==> src/rtl/konwersja_pkg.sv <==
// Shared types for the ZM <-> U2 code converter.
// The MSB-only pattern is both ZM negative zero and the U2 most-negative value.
package konwersja_pkg;

  typedef enum logic {
    MODE_ZM2U2 = 1'b0,
    MODE_U22ZM = 1'b1
  } conv_mode_t;

  localparam int MAX_BITS = 64;

  function automatic logic [MAX_BITS-1:0] msb_only(input int bits);
    logic [MAX_BITS-1:0] p;
    p = '0;
    p[bits-1] = 1'b1;
    return p;
  endfunction

endpackage

==> src/rtl/konwersja_core.sv <==
// Combinational ZM <-> U2 conversion of one operand.
// The MSB-only code has no counterpart in the target code and is flagged.
module konwersja_core
  import konwersja_pkg::*;
#(
  parameter int BITS = 32
) (
  input  logic [BITS-1:0] arg,
  input  conv_mode_t      mode,
  output logic [BITS-1:0] result,
  output logic            error
);

  localparam logic [BITS-1:0] NEG_PAT = BITS'(msb_only(BITS));

  logic            s;
  logic            m_zero;
  logic [BITS-1:0] neg_mag;
  logic [BITS-1:0] neg_arg;

  assign s       = arg[BITS-1];
  assign m_zero  = (arg == NEG_PAT);
  assign neg_mag = ~{1'b0, arg[BITS-2:0]} + BITS'(1);
  assign neg_arg = ~arg + BITS'(1);

  always_comb begin
    result = arg;
    error  = 1'b0;
    unique case (1'b1)
      !s: ;
      s && m_zero: begin
        result = '0;
        error  = 1'b1;
      end
      s && !m_zero && (mode == MODE_ZM2U2):
        result = neg_mag;
      s && !m_zero && (mode == MODE_U22ZM):
        result = {1'b1, neg_arg[BITS-2:0]};
      default: ;
    endcase
  end

endmodule

==> src/rtl/konwersja_pipe.sv <==
// Two-stage valid/ready pipeline around konwersja_core.
// Keeps a saturating count of errored results handed downstream.
module konwersja_pipe
  import konwersja_pkg::*;
#(
  parameter int BITS  = 32,
  parameter int CNT_W = 8
) (
  input  logic             i_clk,
  input  logic             i_rst_n,
  input  logic [BITS-1:0]  i_arg_A,
  input  logic             i_mode,
  input  logic             i_valid,
  output logic             o_ready,
  output logic [BITS-1:0]  o_result,
  output logic             o_error,
  output logic             o_valid,
  input  logic             i_ready,
  input  logic             i_clear,
  output logic [CNT_W-1:0] o_err_cnt
);

  typedef struct packed {
    logic [BITS-1:0] arg;
    conv_mode_t      mode;
  } s1_t;

  typedef struct packed {
    logic [BITS-1:0] res;
    logic            err;
  } s2_t;

  s1_t  s1_q;
  s2_t  s2_q;
  s2_t  s2_d;
  logic s1_valid;
  logic s2_valid;
  logic s1_en;
  logic s2_en;
  logic out_xfer;

  assign s2_en    = ~s2_valid | i_ready;
  assign s1_en    = ~s1_valid | s2_en;
  assign o_ready  = s1_en;
  assign out_xfer = s2_valid & i_ready;

  konwersja_core #(.BITS(BITS)) u_core (
    .arg    (s1_q.arg),
    .mode   (s1_q.mode),
    .result (s2_d.res),
    .error  (s2_d.err)
  );

  always_ff @(posedge i_clk or negedge i_rst_n) begin
    if (!i_rst_n) begin
      s1_valid <= 1'b0;
      s1_q     <= '0;
    end else if (s1_en) begin
      s1_valid <= i_valid;
      if (i_valid) begin
        s1_q.arg  <= i_arg_A;
        s1_q.mode <= conv_mode_t'(i_mode);
      end
    end
  end

  always_ff @(posedge i_clk or negedge i_rst_n) begin
    if (!i_rst_n) begin
      s2_valid <= 1'b0;
      s2_q     <= '0;
    end else if (s2_en) begin
      s2_valid <= s1_valid;
      if (s1_valid) s2_q <= s2_d;
    end
  end

  // clear has priority over a same-cycle errored delivery
  always_ff @(posedge i_clk or negedge i_rst_n) begin
    if (!i_rst_n) begin
      o_err_cnt <= '0;
    end else if (i_clear) begin
      o_err_cnt <= '0;
    end else if (out_xfer && s2_q.err && (o_err_cnt != '1)) begin
      o_err_cnt <= o_err_cnt + CNT_W'(1);
    end
  end

  assign o_valid  = s2_valid;
  assign o_result = s2_q.res;
  assign o_error  = s2_q.err;

endmodule

==> config.mk <==
export PLATFORM = asap7
export DESIGN_NAME = konwersja_pipe
export DESIGN_NICKNAME = d
export VERILOG_FILES = /design/src/rtl/konwersja_pkg.sv /design/src/rtl/konwersja_core.sv /design/src/rtl/konwersja_pipe.sv
export SDC_FILE = /design/constraint.sdc
export NUM_CORES = 1
export LEC_CHECK = 0
export BUFFER_PORTS_ARGS = -buffer_cell BUFx2_ASAP7_75t_R
export CAP_MARGIN = 40
export CORE_MARGIN = 2.5
export CORE_UTILIZATION = 30
export CORNER = BC
export CTS_CLUSTER_SIZE = 12
export DETAILED_ROUTE_END_ITERATION = 16
export GPL_TIMING_DRIVEN = 0
export RECOVER_POWER = 25
export SYNTH_ARGS = -nofsm -noshare
export SYNTH_HDL_FRONTEND = slang
export SYNTH_SLANG_ARGS = --single-unit
==> constraint.sdc <==
# times in ps, capacitances in fF
create_clock -name i_clk -period 230 [get_ports i_clk]
set_clock_uncertainty 20 [all_clocks]
set_input_delay 23 -clock i_clk [delete_from_list [all_inputs] [get_ports i_clk]]
set_output_delay 23 -clock i_clk [all_outputs]
set_load 2 [all_outputs]
==> asap7_excerpts/config.mk <==
# Some lines of asap7/config.mk
# The design's config.mk overrides what is set with ?=.
export DONT_USE_CELLS          = *x1p*_ASAP7* *xp*_ASAP7*
export DONT_USE_CELLS          += SDF* ICG*
export IO_PLACER_H             ?= M4
export IO_PLACER_V             ?= M5
export MIN_ROUTING_LAYER       ?= M2
export MIN_CLK_ROUTING_LAYER   ?= M4
export MAX_ROUTING_LAYER       ?= M7
==> asap7_excerpts/tech.lef <==
# Some lines of asap7/lef/asap7_tech_1x_201209.lef
LAYER M1
  TYPE ROUTING ;
  DIRECTION VERTICAL ;
  PITCH 0.036 ;
  WIDTH 0.018 ;
END M1
LAYER M2
  TYPE ROUTING ;
  DIRECTION HORIZONTAL ;
  WIDTH 0.018 ;
  PITCH 0.045 0.036 ;
END M2
LAYER M3
  TYPE ROUTING ;
  DIRECTION VERTICAL ;
  PITCH 0.036 ;
  WIDTH 0.018 ;
END M3
LAYER M4
  TYPE ROUTING ;
  DIRECTION HORIZONTAL ;
  PITCH 0.048 ;
  WIDTH 0.024 ;
END M4
LAYER M5
  TYPE ROUTING ;
  DIRECTION VERTICAL ;
  PITCH 0.048 ;
  WIDTH 0.024 ;
END M5
LAYER M6
  TYPE ROUTING ;
  DIRECTION HORIZONTAL ;
  PITCH 0.064 ;
  WIDTH 0.032 ;
END M6
LAYER M7
  TYPE ROUTING ;
  DIRECTION VERTICAL ;
  PITCH 0.064 ;
  WIDTH 0.032 ;
  TYPE ROUTING ;
  DIRECTION VERTICAL ;
END M7
# Some lines of asap7/lef/asap7sc7p5t_28_R_1x_220121a.lef
SITE asap7sc7p5t
  CLASS CORE ;
  SIZE 0.054 BY 0.270 ;
END asap7sc7p5t
==> asap7_excerpts/setRC.tcl <==
# Some lines of asap7/setRC.tcl
# Resistance in kohm and capacitance in fF, per um of wire. Final timing uses extracted values instead.
set_layer_rc -layer M2 -resistance 4.62311E-02 -capacitance 1.84542E-01
set_layer_rc -layer M3 -resistance 3.63251E-02 -capacitance 1.53955E-01
set_layer_rc -layer M4 -resistance 2.03083E-02 -capacitance 1.89434E-01
set_layer_rc -layer M5 -resistance 1.93005E-02 -capacitance 1.71593E-01
set_layer_rc -layer M6 -resistance 1.18619E-02 -capacitance 1.76146E-01
set_layer_rc -layer M7 -resistance 1.25311E-02 -capacitance 1.47030E-01
set_wire_rc -signal -resistance 3.23151E-02 -capacitance 1.73323E-01
set_wire_rc -clock -resistance 5.13971E-02 -capacitance 1.44549E-01
==> asap7_excerpts/cells.lib <==
/* Parts of the Liberty data used for synthesis and timing (excerpt, values as in the source). It
   holds, for a selection of cell families, the type with the most instances after synthesis of the
   first run. It also covers part of the worst setup path after layout of the first run. Some of
   that path's arcs have their delay table, with only the index points near the path's slews and
   loads. Where several tables fit an arc's edges, the slowest sets its delay; tables that set no
   delay on this path are left out. Further tables are examples, with their first few index points
   only. Units and nominal conditions, the same in each file, are given once. Everything else is
   left out. */
/* asap7/lib/NLDM/asap7sc7p5t_AO_RVT_FF_nldm_211120.lib.gz */
library (asap7sc7p5t_AO_RVT_FF_nldm_211120) {
  delay_model : table_lookup;
  capacitive_load_unit (1,ff);
  leakage_power_unit : "1pW";
  time_unit : "1ps";
  voltage_unit : "1V";
  input_threshold_pct_fall : 50;
  input_threshold_pct_rise : 50;
  nom_temperature : 0;
  nom_voltage : 0.77;
  output_threshold_pct_fall : 50;
  output_threshold_pct_rise : 50;
  slew_lower_threshold_pct_fall : 10;
  slew_lower_threshold_pct_rise : 10;
  slew_upper_threshold_pct_fall : 90;
  slew_upper_threshold_pct_rise : 90;
  operating_conditions (PVT_0P77V_0C) {
    process : 1;
    temperature : 0;
    voltage : 0.77;
  }
  lu_table_template (delay_template_7x7_x1) {
    variable_1 : input_net_transition;
    variable_2 : total_output_net_capacitance;
  }
  power_lut_template (power_template_7x7_x1) {
    variable_1 : input_transition_time;
    variable_2 : total_output_net_capacitance;
  }
  cell (AO21x1_ASAP7_75t_R) {
    area : 0.08748;
    leakage_power () {
      value : 82.0151;
    }
    pin (Y) {
      direction : output;
      function : "(A1 * A2) + (B)";
      internal_power () {
        related_pin : "B";
        when : "(!A1 * !A2)";
        rise_power (power_template_7x7_x1) {
          index_1 ("5, 10, 20");
          index_2 ("0.72, 1.44");
          values ( \
            "0.124563, 0.130423", \
            "0.118582, 0.123404", \
            "0.11508, 0.119451" \
          );
        }
      }
    }
    pin (A1) {
      direction : input;
      capacitance : 0.620008;
    }
    pin (A2) {
      direction : input;
      capacitance : 0.634173;
    }
    pin (B) {
      direction : input;
      capacitance : 0.634463;
    }
  }
  cell (AO21x2_ASAP7_75t_R) {
    area : 0.10206;
    pin (Y) {
      direction : output;
      function : "(A1 * A2) + (B)";
      timing () {
        related_pin : "A2";
        timing_sense : positive_unate;
        timing_type : combinational;
        cell_rise (delay_template_7x7_x1) {
          index_1 ("10, 20");
          index_2 ("1.44, 2.88, 5.76");
          values ( \
            "16.5757, 19.0694, 23.4483", \
            "19.1779, 21.6981, 26.057" \
          );
        }
      }
    }
    pin (A1) {
      direction : input;
      capacitance : 0.619635;
    }
    pin (A2) {
      direction : input;
      capacitance : 0.635558;
    }
    pin (B) {
      direction : input;
      capacitance : 0.635811;
    }
  }
}
/* asap7/lib/NLDM/asap7sc7p5t_INVBUF_RVT_FF_nldm_220122.lib.gz */
library (asap7sc7p5t_INVBUF_RVT_FF_nldm_211120) {
  cell (INVx1_ASAP7_75t_R) {
    area : 0.04374;
    leakage_power () {
      value : 32.6162;
    }
    pin (Y) {
      direction : output;
      function : "!A";
    }
    pin (A) {
      direction : input;
      capacitance : 0.683716;
    }
  }
}
/* asap7/lib/NLDM/asap7sc7p5t_SIMPLE_RVT_FF_nldm_211120.lib.gz */
library (asap7sc7p5t_SIMPLE_RVT_FF_nldm_250407) {
  lu_table_template (delay_template_7x7) {
    variable_1 : input_net_transition;
    variable_2 : total_output_net_capacitance;
  }
  cell (AND2x2_ASAP7_75t_R) {
    area : 0.08748;
    cell_leakage_power : 91.3895;
    leakage_power () {
      value : 91.3895;
    }
    pin (Y) {
      direction : output;
      function : "(A * B)";
    }
    pin (A) {
      direction : input;
      capacitance : 0.565527;
    }
    pin (B) {
      direction : input;
      capacitance : 0.577011;
    }
  }
  cell (AND4x2_ASAP7_75t_R) {
    area : 0.11664;
    pin (Y) {
      direction : output;
      function : "(A * B * C * D)";
      timing () {
        related_pin : "A";
        timing_sense : positive_unate;
        timing_type : combinational;
        cell_rise (delay_template_7x7) {
          index_1 ("40, 80, 160");
          index_2 ("2.88, 5.76, 11.52");
          values ( \
            "35.8135, 41.1713, 50.1566", \
            "42.6134, 47.9713, 57.1183", \
            "52.5121, 57.9154, 66.9776" \
          );
        }
      }
    }
    pin (A) {
      direction : input;
      capacitance : 0.656848;
    }
    pin (B) {
      direction : input;
      capacitance : 0.613642;
    }
    pin (C) {
      direction : input;
      capacitance : 0.611367;
    }
    pin (D) {
      direction : input;
      capacitance : 0.629098;
    }
  }
  cell (AND5x2_ASAP7_75t_R) {
    area : 0.2916;
    pin (Y) {
      direction : output;
      function : "(A * B * C * D * E)";
      timing () {
        related_pin : "D";
        timing_sense : positive_unate;
        timing_type : combinational;
        cell_rise (delay_template_7x7) {
          index_1 ("10, 20, 40");
          index_2 ("5.76, 11.52");
          values ( \
            "36.7205, 45.7916", \
            "38.3119, 47.3859", \
            "40.7251, 49.857" \
          );
        }
      }
    }
    pin (A) {
      direction : input;
      capacitance : 1.08663;
    }
    pin (B) {
      direction : input;
      capacitance : 1.0386;
    }
    pin (C) {
      direction : input;
      capacitance : 1.07039;
    }
    pin (D) {
      direction : input;
      capacitance : 1.03709;
    }
    pin (E) {
      direction : input;
      capacitance : 1.02537;
    }
  }
  cell (NOR2x1_ASAP7_75t_R) {
    area : 0.08748;
    cell_leakage_power : 45.8729;
    leakage_power () {
      value : 45.8729;
    }
    pin (Y) {
      direction : output;
      function : "(!A * !B)";
    }
    pin (A) {
      direction : input;
      capacitance : 1.08944;
    }
    pin (B) {
      direction : input;
      capacitance : 1.10419;
    }
  }
  cell (XOR2x1_ASAP7_75t_R) {
    area : 0.17496;
    pin (Y) {
      direction : output;
      function : "(A * !B) + (!A * B)";
      timing () {
        related_pin : "B";
        timing_sense : positive_unate;
        timing_type : combinational;
        when : "!A";
        cell_rise (delay_template_7x7) {
          index_1 ("5, 10, 20");
          index_2 ("0.72, 1.44, 2.88");
          values ( \
            "13.5361, 15.4472, 19.0917", \
            "14.7802, 16.7074, 20.405", \
            "16.7028, 18.7044, 22.4823" \
          );
        }
      }
    }
    pin (A) {
      direction : input;
      capacitance : 1.70045;
    }
    pin (B) {
      direction : input;
      capacitance : 1.69692;
    }
  }
}
/* asap7/lib/NLDM/asap7sc7p5t_SEQ_RVT_FF_nldm_220123.lib */
library (asap7sc7p5t_SEQ_RVT_FF_nldm_220123) {
  lu_table_template (delay_template_7x7) {
    variable_1 : input_net_transition;
    variable_2 : total_output_net_capacitance;
  }
  power_lut_template (passive_power_template_7x1) {
    variable_1 : input_transition_time;
  }
  cell (DFFASRHQNx1_ASAP7_75t_R) {
    area : 0.37908;
    leakage_power () {
      value : 190.671;
    }
    pin (QN) {
      direction : output;
      function : "IQN";
      timing () {
        related_pin : "CLK";
        timing_sense : non_unate;
        timing_type : rising_edge;
        cell_rise (delay_template_7x7) {
          index_1 ("10, 20");
          index_2 ("5.76, 11.52");
          values ( \
            "57.5094, 74.0094", \
            "60.2201, 76.7139" \
          );
        }
      }
    }
    pin (CLK) {
      direction : input;
      capacitance : 0.503152;
      internal_power () {
        when : "(!D * !RESETN * !SETN * !QN)";
        rise_power (passive_power_template_7x1) {
          index_1 ("5, 10, 20");
          values ( \
            "0.3345, 0.32966, 0.324972" \
          );
        }
      }
    }
    pin (D) {
      direction : input;
      capacitance : 0.623429;
    }
    pin (RESETN) {
      direction : input;
      capacitance : 0.802909;
    }
    pin (SETN) {
      direction : input;
      capacitance : 1.16446;
    }
    ff (IQN,IQNN) {
      clear : "!SETN";
      clocked_on : "CLK";
      next_state : "!D";
      preset : "!RESETN";
    }
  }
}
# Cells and area after synthesis of the first run, for the excerpt's cell types
[synth_cells_by_type]
columns = ["lib_cell", "count", "area_um2"]
rows = [
  ["DFFASRHQNx1", 75, 28.431],
  ["AO21x1", 66, 5.774],
  ["INVx1", 47, 2.056],
  ["NOR2x1", 38, 3.324],
  ["AND2x2", 31, 2.712],
  ["AO21x2", 11, 1.123],
  ["XOR2x1", 9, 1.575],
  ["AND4x2", 5, 0.583],
  ["AND5x2", 1, 0.292],
  ["other types (19)", 125, 13.545],
  ["total", 408, 59.414],
]

# Cell delays on the worst setup path of the routed design of the first run
# Loads are pin plus wire capacitance. Wire resistance can move a delay away from a plain table lookup.
[layout_launch]
path_kind = "register to register"
launch_clk_at_ps = 48.0
[layout_arcs]
columns = ["lib_cell", "pins", "edges", "wire_delay_in_ps", "input_slew_ps", "load_cap_fF", "cell_delay_ps", "out_arrival_ps"]
rows = [
  ["DFFASRHQNx1", "CLK -> QN", "rise -> rise", 0.0, 17.4, 5.78, 59.3, 107.3],
  ["AND4x2", "A -> Y", "rise -> rise", 0.7, 44.8, 4.64, 39.7, 147.7],
  ["AND5x2", "D -> Y", "rise -> rise", 0.3, 23.1, 6.24, 39.0, 187.0],
  ["AO21x2", "A1 -> Y", "rise -> rise", 1.2, 27.4, 1.86, 19.3, 207.5],
  ["XOR2x1", "B -> Y", "rise -> rise", 0.2, 10.1, 1.09, 15.8, 223.5],
  ["AO21x2", "A2 -> Y", "rise -> rise", 0.2, 16.9, 0.77, 17.2, 240.8],
]
[layout_path_end]
t_arrival_ps = 240.9
required_time_ps = 244.6
path_slack_ps = 3.8

==> impl_metrics.yaml, run 1 <==
outcome:
  status: "finished clean"
cells_and_area:
  drive_gt1_share_pct: 46.72
  diodes: 0
  finish.utilization_pct: 43.45
  fin_nets: 751
  fin_cells: 819
  area_growth_pct: 40.84
setup_path:
  cp_cell_sequence: "AND4x2 > AND5x2 > AO21x2 > XOR2x1 > AO21x2"
  cp_slowest_stage_delay_ps: 59
  critPathMostFrequentCell: "AO21x2"
  path_class: "flip-flop to flip-flop"
  arrival_ps: 241
  critPathCaptureType: "flip-flop"
  critical_path.top_delay_family: "simple AND/OR/NAND/NOR gates"
  required_ps: 245
  start_kind: "flip-flop"
  cpMaxStageDelayCell: "DFFASRHQNx1"
  cp.buffers_inverters: 0
  path_depth: 5
  r2r_cells: 5
  crit_fanout: 7
detailed_routing:
  dr_wl_m3_um: 696
  drt_iter0_markers: 130
  wirelength_um: 1477
  maxUsedRoutingLayer: "M5"
  via_per_inst: 5.816
  vias: 4763
  m2Wirelength_um: 624
  wl_per_cell_um: 1.803
  drc: 0
  dr.pass1.iters: 4
  m4_length_um: 109
  ant_nets: 0
yosys:
  syn_inst: 408
  syn_avg_cell_area_um2: 0.1456
  syn_area_um2: 59.41
  ys_seq_elements: 75
  synthArstFlopShare_pct: 100.0
  ys_types: 28
  yosysTopAreaCell: "DFFASRHQNx1"
  yosys-top-cells-area: "DFFASRHQNx1 (48%), AO21x1 (9.7%), NOR2x1 (5.6%), AND2x2 (4.6%), INVx1 (3.5%)"
  ys_seq_area_share_pct: 47.85
  ys_warn_count: 1
  synth_top_area_share_pct: 47.85
  synth_ff_type: "DFFASRHQNx1"
floorplanning:
  fp.dieW_um: 19.07
  start_util_pct: 30.85
  io_pins: 81
  placementRows: 51
  core_um2: 192.6
  die_h_um: 19.07
  die_area_um2: 363.7
timing:
  rsz0062_at_grt: "no"
  timing.max_slew.rel_slack_pct: 69.59
  tightest_slew_ps: 97.31
  setup_violations: 0
  slew_violations: 0
  hold_viol_final: 0
  setup-tns-final_ps: 0
  fmax_ghz: 4.420
  finalCriticalPeriod_ps: 226.2
  setup_ws_ps: 3.759
  fin_crit_sh_pct: 98.37
clocking:
  clock_path_buffers: 2
  tritoncts: "built"
  clkSinkCount: 75
  numCtsBuffers: 9
  path_clk_slew_ps: 18
  cts-root-buf: "BUFx4"
  clock_latency_ps: 49
  htreeDepth: 3
  cts_resized: 0
grt:
  grt-ovfl-total: 0
  grt_pass1_vias: 4562
  grt_pass1_wl_um: 2322
  track_usage_pct: 4.950
  grt_max_degree: 27
worst_hold_path:
  min_path_cells: 5
  hold_path.class: "input port to flip-flop"
power:
  p_leak_uw: 0.04084
  powerDensity_nw_per_um2: 18590
  ir_drop_v: 0.004716
flow_run:
  drv_cap: 0
place:
  portBuffers: 79
  preCtsSetupSlack_ps: 3.058
  place_hpwl_um: 1147
  dp.cells: 665
  place_congestion: 0.5525
metrics by stage:
step           hold WS, ps  power (uW)  area [um2]
6_report             1.314        1555       83.67
5_1_grt            0.07733        1616       83.67
4_1_cts            0.03234        1562       83.03
3_5_place_dp         15.06        1168       72.03
3_3_place_gp         14.72        1159       71.38
2_1_floorplan       -13.90        1011       62.65
flip-flops by register name, summed over array words and instances, names as in the netlist:
signal / flops
o_valid: 1
s1_q: 32
s1_valid: 1
o_err_cnt: 8
o_error: 1
o_result: 32
path summary, 6_finish.rpt:
path	start	slack [ps]	to
worst max-delay path	s1_q[11]$_DFFE_PN0P_	4	o_result[25]$_DFFE_PN0P_
worst min-delay path	i_arg_A[15]	1	s1_q[16]$_DFFE_PN0P_
worst max register to register	s1_q[11]$_DFFE_PN0P_	4	o_result[25]$_DFFE_PN0P_
worst min register to register	o_result[31]$_DFFE_PN0P_	19	o_result[31]$_DFFE_PN0P_
max in group asynchronous	i_rst_n	105	s1_q[11]$_DFFE_PN0P_
min in group asynchronous	i_rst_n	8	s1_valid$_DFFE_PN0P_
cells by family (layout without fill, tap and decap cells):
logic type | count (synthesis) | in the layout | share of synthesized area [%]
buffers and inverters | 71 | 306 | 6.847
AND/OR/NAND/NOR | 136 | 136 | 21.42
flip-flops | 75 | 75 | 47.85
AO/OA/AOI/OAI | 99 | 99 | 16.56
XOR/XNOR | 26 | 26 | 7.239
other | 1 | 75 | 0.07362
report_power, final:
group / internal [uW] / switching, uW / total [uW]
registers: 519 / 71.4 / 591
logic: 349 / 283 / 633
clock network: 156 / 176 / 332
layout make-up:
type,count,area (um2)
Sequential cell,75,28.43
Timing Repair Buffer,220,16.39
Multi-Input combinational cell,261,26.87
Tap cell,102,2.974
Clock inverter,3,0.2624
Clock buffer,12,1.400
Tie cell,75,3.281
Fill cell,997,108.9
Buffer,24,2.012
Inverter,47,2.056
synthesized netlist by cell type, drive strengths merged, types with 8 or more instances:
library cell	number
OR3	13
DFFASRHQN	75
INV	47
AND3	15
BUF	24
XOR2	20
NOR2	38
AND2	31
AO21	77
OAI21	9
NAND2	8
AND4	23
per-layer routing:
layer  GRT usage (%)  up-vias
M1                 -     1879
M2             11.20     2600
M3             9.681      236
M4             1.852       48
M5             1.340        0
M6                 0        0
M7                 0        -
cells in the final DEF (no fill, tap or decap), types with 2 or more instances in the layout:
| cell type | instances |
|---|---|
| AO21x1 | 66 |
| AND3x1 | 15 |
| XNOR2x2 | 6 |
| BUFx2 | 227 |
| AND5x1 | 3 |
| AND2x2 | 31 |
| TIEHIx1 | 75 |
| XOR2x2 | 11 |
| OAI21x1 | 9 |
| AO31x2 | 3 |
| AOI211x1 | 2 |
| BUFx6f | 2 |
| INVx1 | 47 |
| XOR2x1 | 9 |
| OR5x1 | 3 |
| AO21x2 | 11 |
| DFFASRHQNx1 | 75 |
| NAND2x1 | 8 |
| OR3x1 | 12 |
| AND4x2 | 5 |
| NOR2x1 | 38 |
| BUFx3 | 15 |
| AOI21x1 | 2 |
| AND4x1 | 18 |
| BUFx4 | 9 |
| OA21x2 | 6 |
worst reg2reg max path: cells and delay by family, from the launching register on:
family | cells | stage delay, ps
AND/OR/NAND/NOR | 2 | 80
flip-flops | 1 | 59
AO/OA/AOI/OAI | 2 | 38
XOR/XNOR | 1 | 16
timing repair:
action	4_1_cts	5_1_grt
pin swaps	0	1
hold buffers	127	5
setup buffers	1	6
endpoints found under the setup margin	2	22
hold endpoints to repair	66	5
(Power assumes the default switching activity.)
==> inputs of run 2 (changes only) <==
- RECOVER_POWER: 25 -> not set
==> impl_metrics.yaml, run 2 (same netlist as run 1, synthesis figures left out) <==
clocking:
  clock_latency_ps: 49
  path_clk_slew_ps: 18
  tritoncts: "built"
  cts_resized: 0
  numCtsBuffers: 9
  clock_path_buffers: 2
  cts-root-buf: "BUFx4"
  htreeDepth: 3
  clkSinkCount: 75
timing:
  setup_violations: 0
  hold_viol_final: 0
  fin_crit_sh_pct: 98.14
  fmax_ghz: 4.430
  slew_violations: 0
  setup-tns-final_ps: 0
  tightest_slew_ps: 87.40
  finalCriticalPeriod_ps: 225.7
  timing.max_slew.rel_slack_pct: 72.69
  rsz0062_at_grt: "no"
power:
  p_switching_uw: 531.4
  pwr-share-comb_pct: 40.7
  p_leak_uw: 0.04112
  seqPwrFrac_pct: 37.9
  power.share.clock_pct: 21.3
  ir_drop_v: 0.004727
  p_int_uw: 1026
  swShare_pct: 34.12
  powerDensity_nw_per_um2: 18560
detailed_routing:
  dr.pass1.iters: 4
  vias: 4752
  drc: 0
  drt_iter0_markers: 99
  via_per_inst: 5.802
  wirelength_um: 1479
  wl_per_cell_um: 1.806
  ant_nets: 0
worst_hold_path:
  hold_path.class: "input port to flip-flop"
  min_path_cells: 5
  min_from: "i_arg_A[15]"
  hold_end: "s1_q[16]$_DFFE_PN0P_"
cells_and_area:
  drive_gt1_share_pct: 46.72
  final_cell_mix: "BUFx2 (226), DFFASRHQNx1 (75), TIEHIx1 (75)"
  finish.utilization_pct: 43.58
  diodes: 0
  design_area_um2: 83.92
  final_common_cell: "BUFx2"
  area_growth_pct: 41.25
  multi_input_area_um2: 26.87
  seq_area_um2: 28.43
  fin_nets: 751
  nFillCells: 997
place:
  place_congestion: 0.5525
  postPlaceCellArea_um2: 72.03
  portBuffers: 79
  place_hpwl_um: 1147
grt:
  grt-ovfl-total: 0
  grt_max_degree: 27
  grt_pass1_wl_um: 2322
  grt_pass1_vias: 4562
  track_usage_pct: 4.950
floorplanning:
  die_h_um: 19.07
  start_util_pct: 30.85
  die_area_um2: 363.7
  fp.dieW_um: 19.07
  placementRows: 51
  io_pins: 81
  core_um2: 192.6
setup_path:
  critPathCaptureType: "flip-flop"
  arrival_ps: 240
  required_ps: 245
  path_class: "flip-flop to flip-flop"
  start_kind: "flip-flop"
  r2r_slack_ps: 4
  r2r_cells: 5
  reg2reg_to: "o_result[25]$_DFFE_PN0P_"
  crit_fanout: 7
  r2r-start: "s1_q[11]$_DFFE_PN0P_"
outcome:
  status: "finished clean"
flow_run:
  drv_cap: 0
-- run 2: cell types whose count changed in the layout (fill, tap and decap cells not counted) --
cell / delta
BUFx2: -1
BUFx16f: +1
-- run 2: worst max-delay path by stage --
| stage | startpoint | to | slack (ps) | cells past startpoint |
|---|---|---|---|---|
| 2_1_floorplan | s1_q[2]$_DFFE_PN0P_ | o_result[23]$_DFFE_PN0P_ | 14 | 6 |
| 3_3_place_gp | s1_q[2]$_DFFE_PN0P_ | o_result[25]$_DFFE_PN0P_ | 4 | 6 |
| 3_5_place_dp | s1_q[2]$_DFFE_PN0P_ | o_result[23]$_DFFE_PN0P_ | 3 | 6 |
| 4_1_cts | o_valid$_DFFE_PN0P_ | s1_q[30]$_DFFE_PN0P_ | 3 | 7 |
| 5_1_grt | s1_q[11]$_DFFE_PN0P_ | o_result[25]$_DFFE_PN0P_ | 0.5 | 5 |
| 6_report | s1_q[11]$_DFFE_PN0P_ | o_result[25]$_DFFE_PN0P_ | 4 | 5 |
-- run 2: power groups by stage --
stage	Sequential [uW]	Combinational, uW	Clock, uW
2_1_floorplan	594	418	0
3_3_place_gp	605	554	0
3_5_place_dp	606	562	0
4_1_cts	593	632	336
5_1_grt	597	670	351
6_report	591	634	332
-- run 2: worst max-delay path: stages, from the launching register on --
cell and delay, ps:
DFFASRHQNx1 59, AND4x2 39, AND5x2 39, AO21x2 19
XOR2x1 16, AO21x2 17
-- run 2: per-stage QoR --
| step | total power (uW) | hold WS [ps] | cells | worst slack [ps] |
|---|---|---|---|---|
| 2_1_floorplan | 1011 | -13.90 | 482 | 13.50 |
| 3_3_place_gp | 1159 | 14.72 | 663 | 4.329 |
| 3_5_place_dp | 1168 | 15.06 | 665 | 3.058 |
| 4_1_cts | 1562 | 0.03234 | 808 | 3.173 |
| 5_1_grt | 1618 | 0.07733 | 819 | 0.4694 |
| 6_report | 1557 | 1.394 | 819 | 4.286 |
-- run 2: repair_timing --
action	CTS	global route
hold endpoints to repair	66	5
setup endpoints to repair	2	22
pin swaps	0	1
setup buffers	1	6
hold buffers	127	5
-- run 2: cell type report --
| type | instances | area share, % |
|---|---|---|
| tap | 102 | 3.544 |
| multi-input combinational | 261 | 32.02 |
| timing repair buffer | 220 | 19.82 |
| clock buffer | 12 | 1.668 |
| buffer | 24 | 2.397 |
| inverter | 47 | 2.450 |
| tie | 75 | 3.909 |
| clock inverter | 3 | 0.3127 |
| sequential | 75 | 33.88 |
-- run 2: metal layers --
| layer | share of wire [%] | GRT usage (%) | wire length, um |
|---|---|---|---|
| M4 | 7.3 | 1.852 | 108 |
| M3 | 48 | 9.681 | 703 |
| M5 | 3.1 | 1.340 | 46 |
| M7 | 0 | 0 | 0 |
| M2 | 42 | 11.20 | 621 |
| M6 | 0 | 0 | 0 |
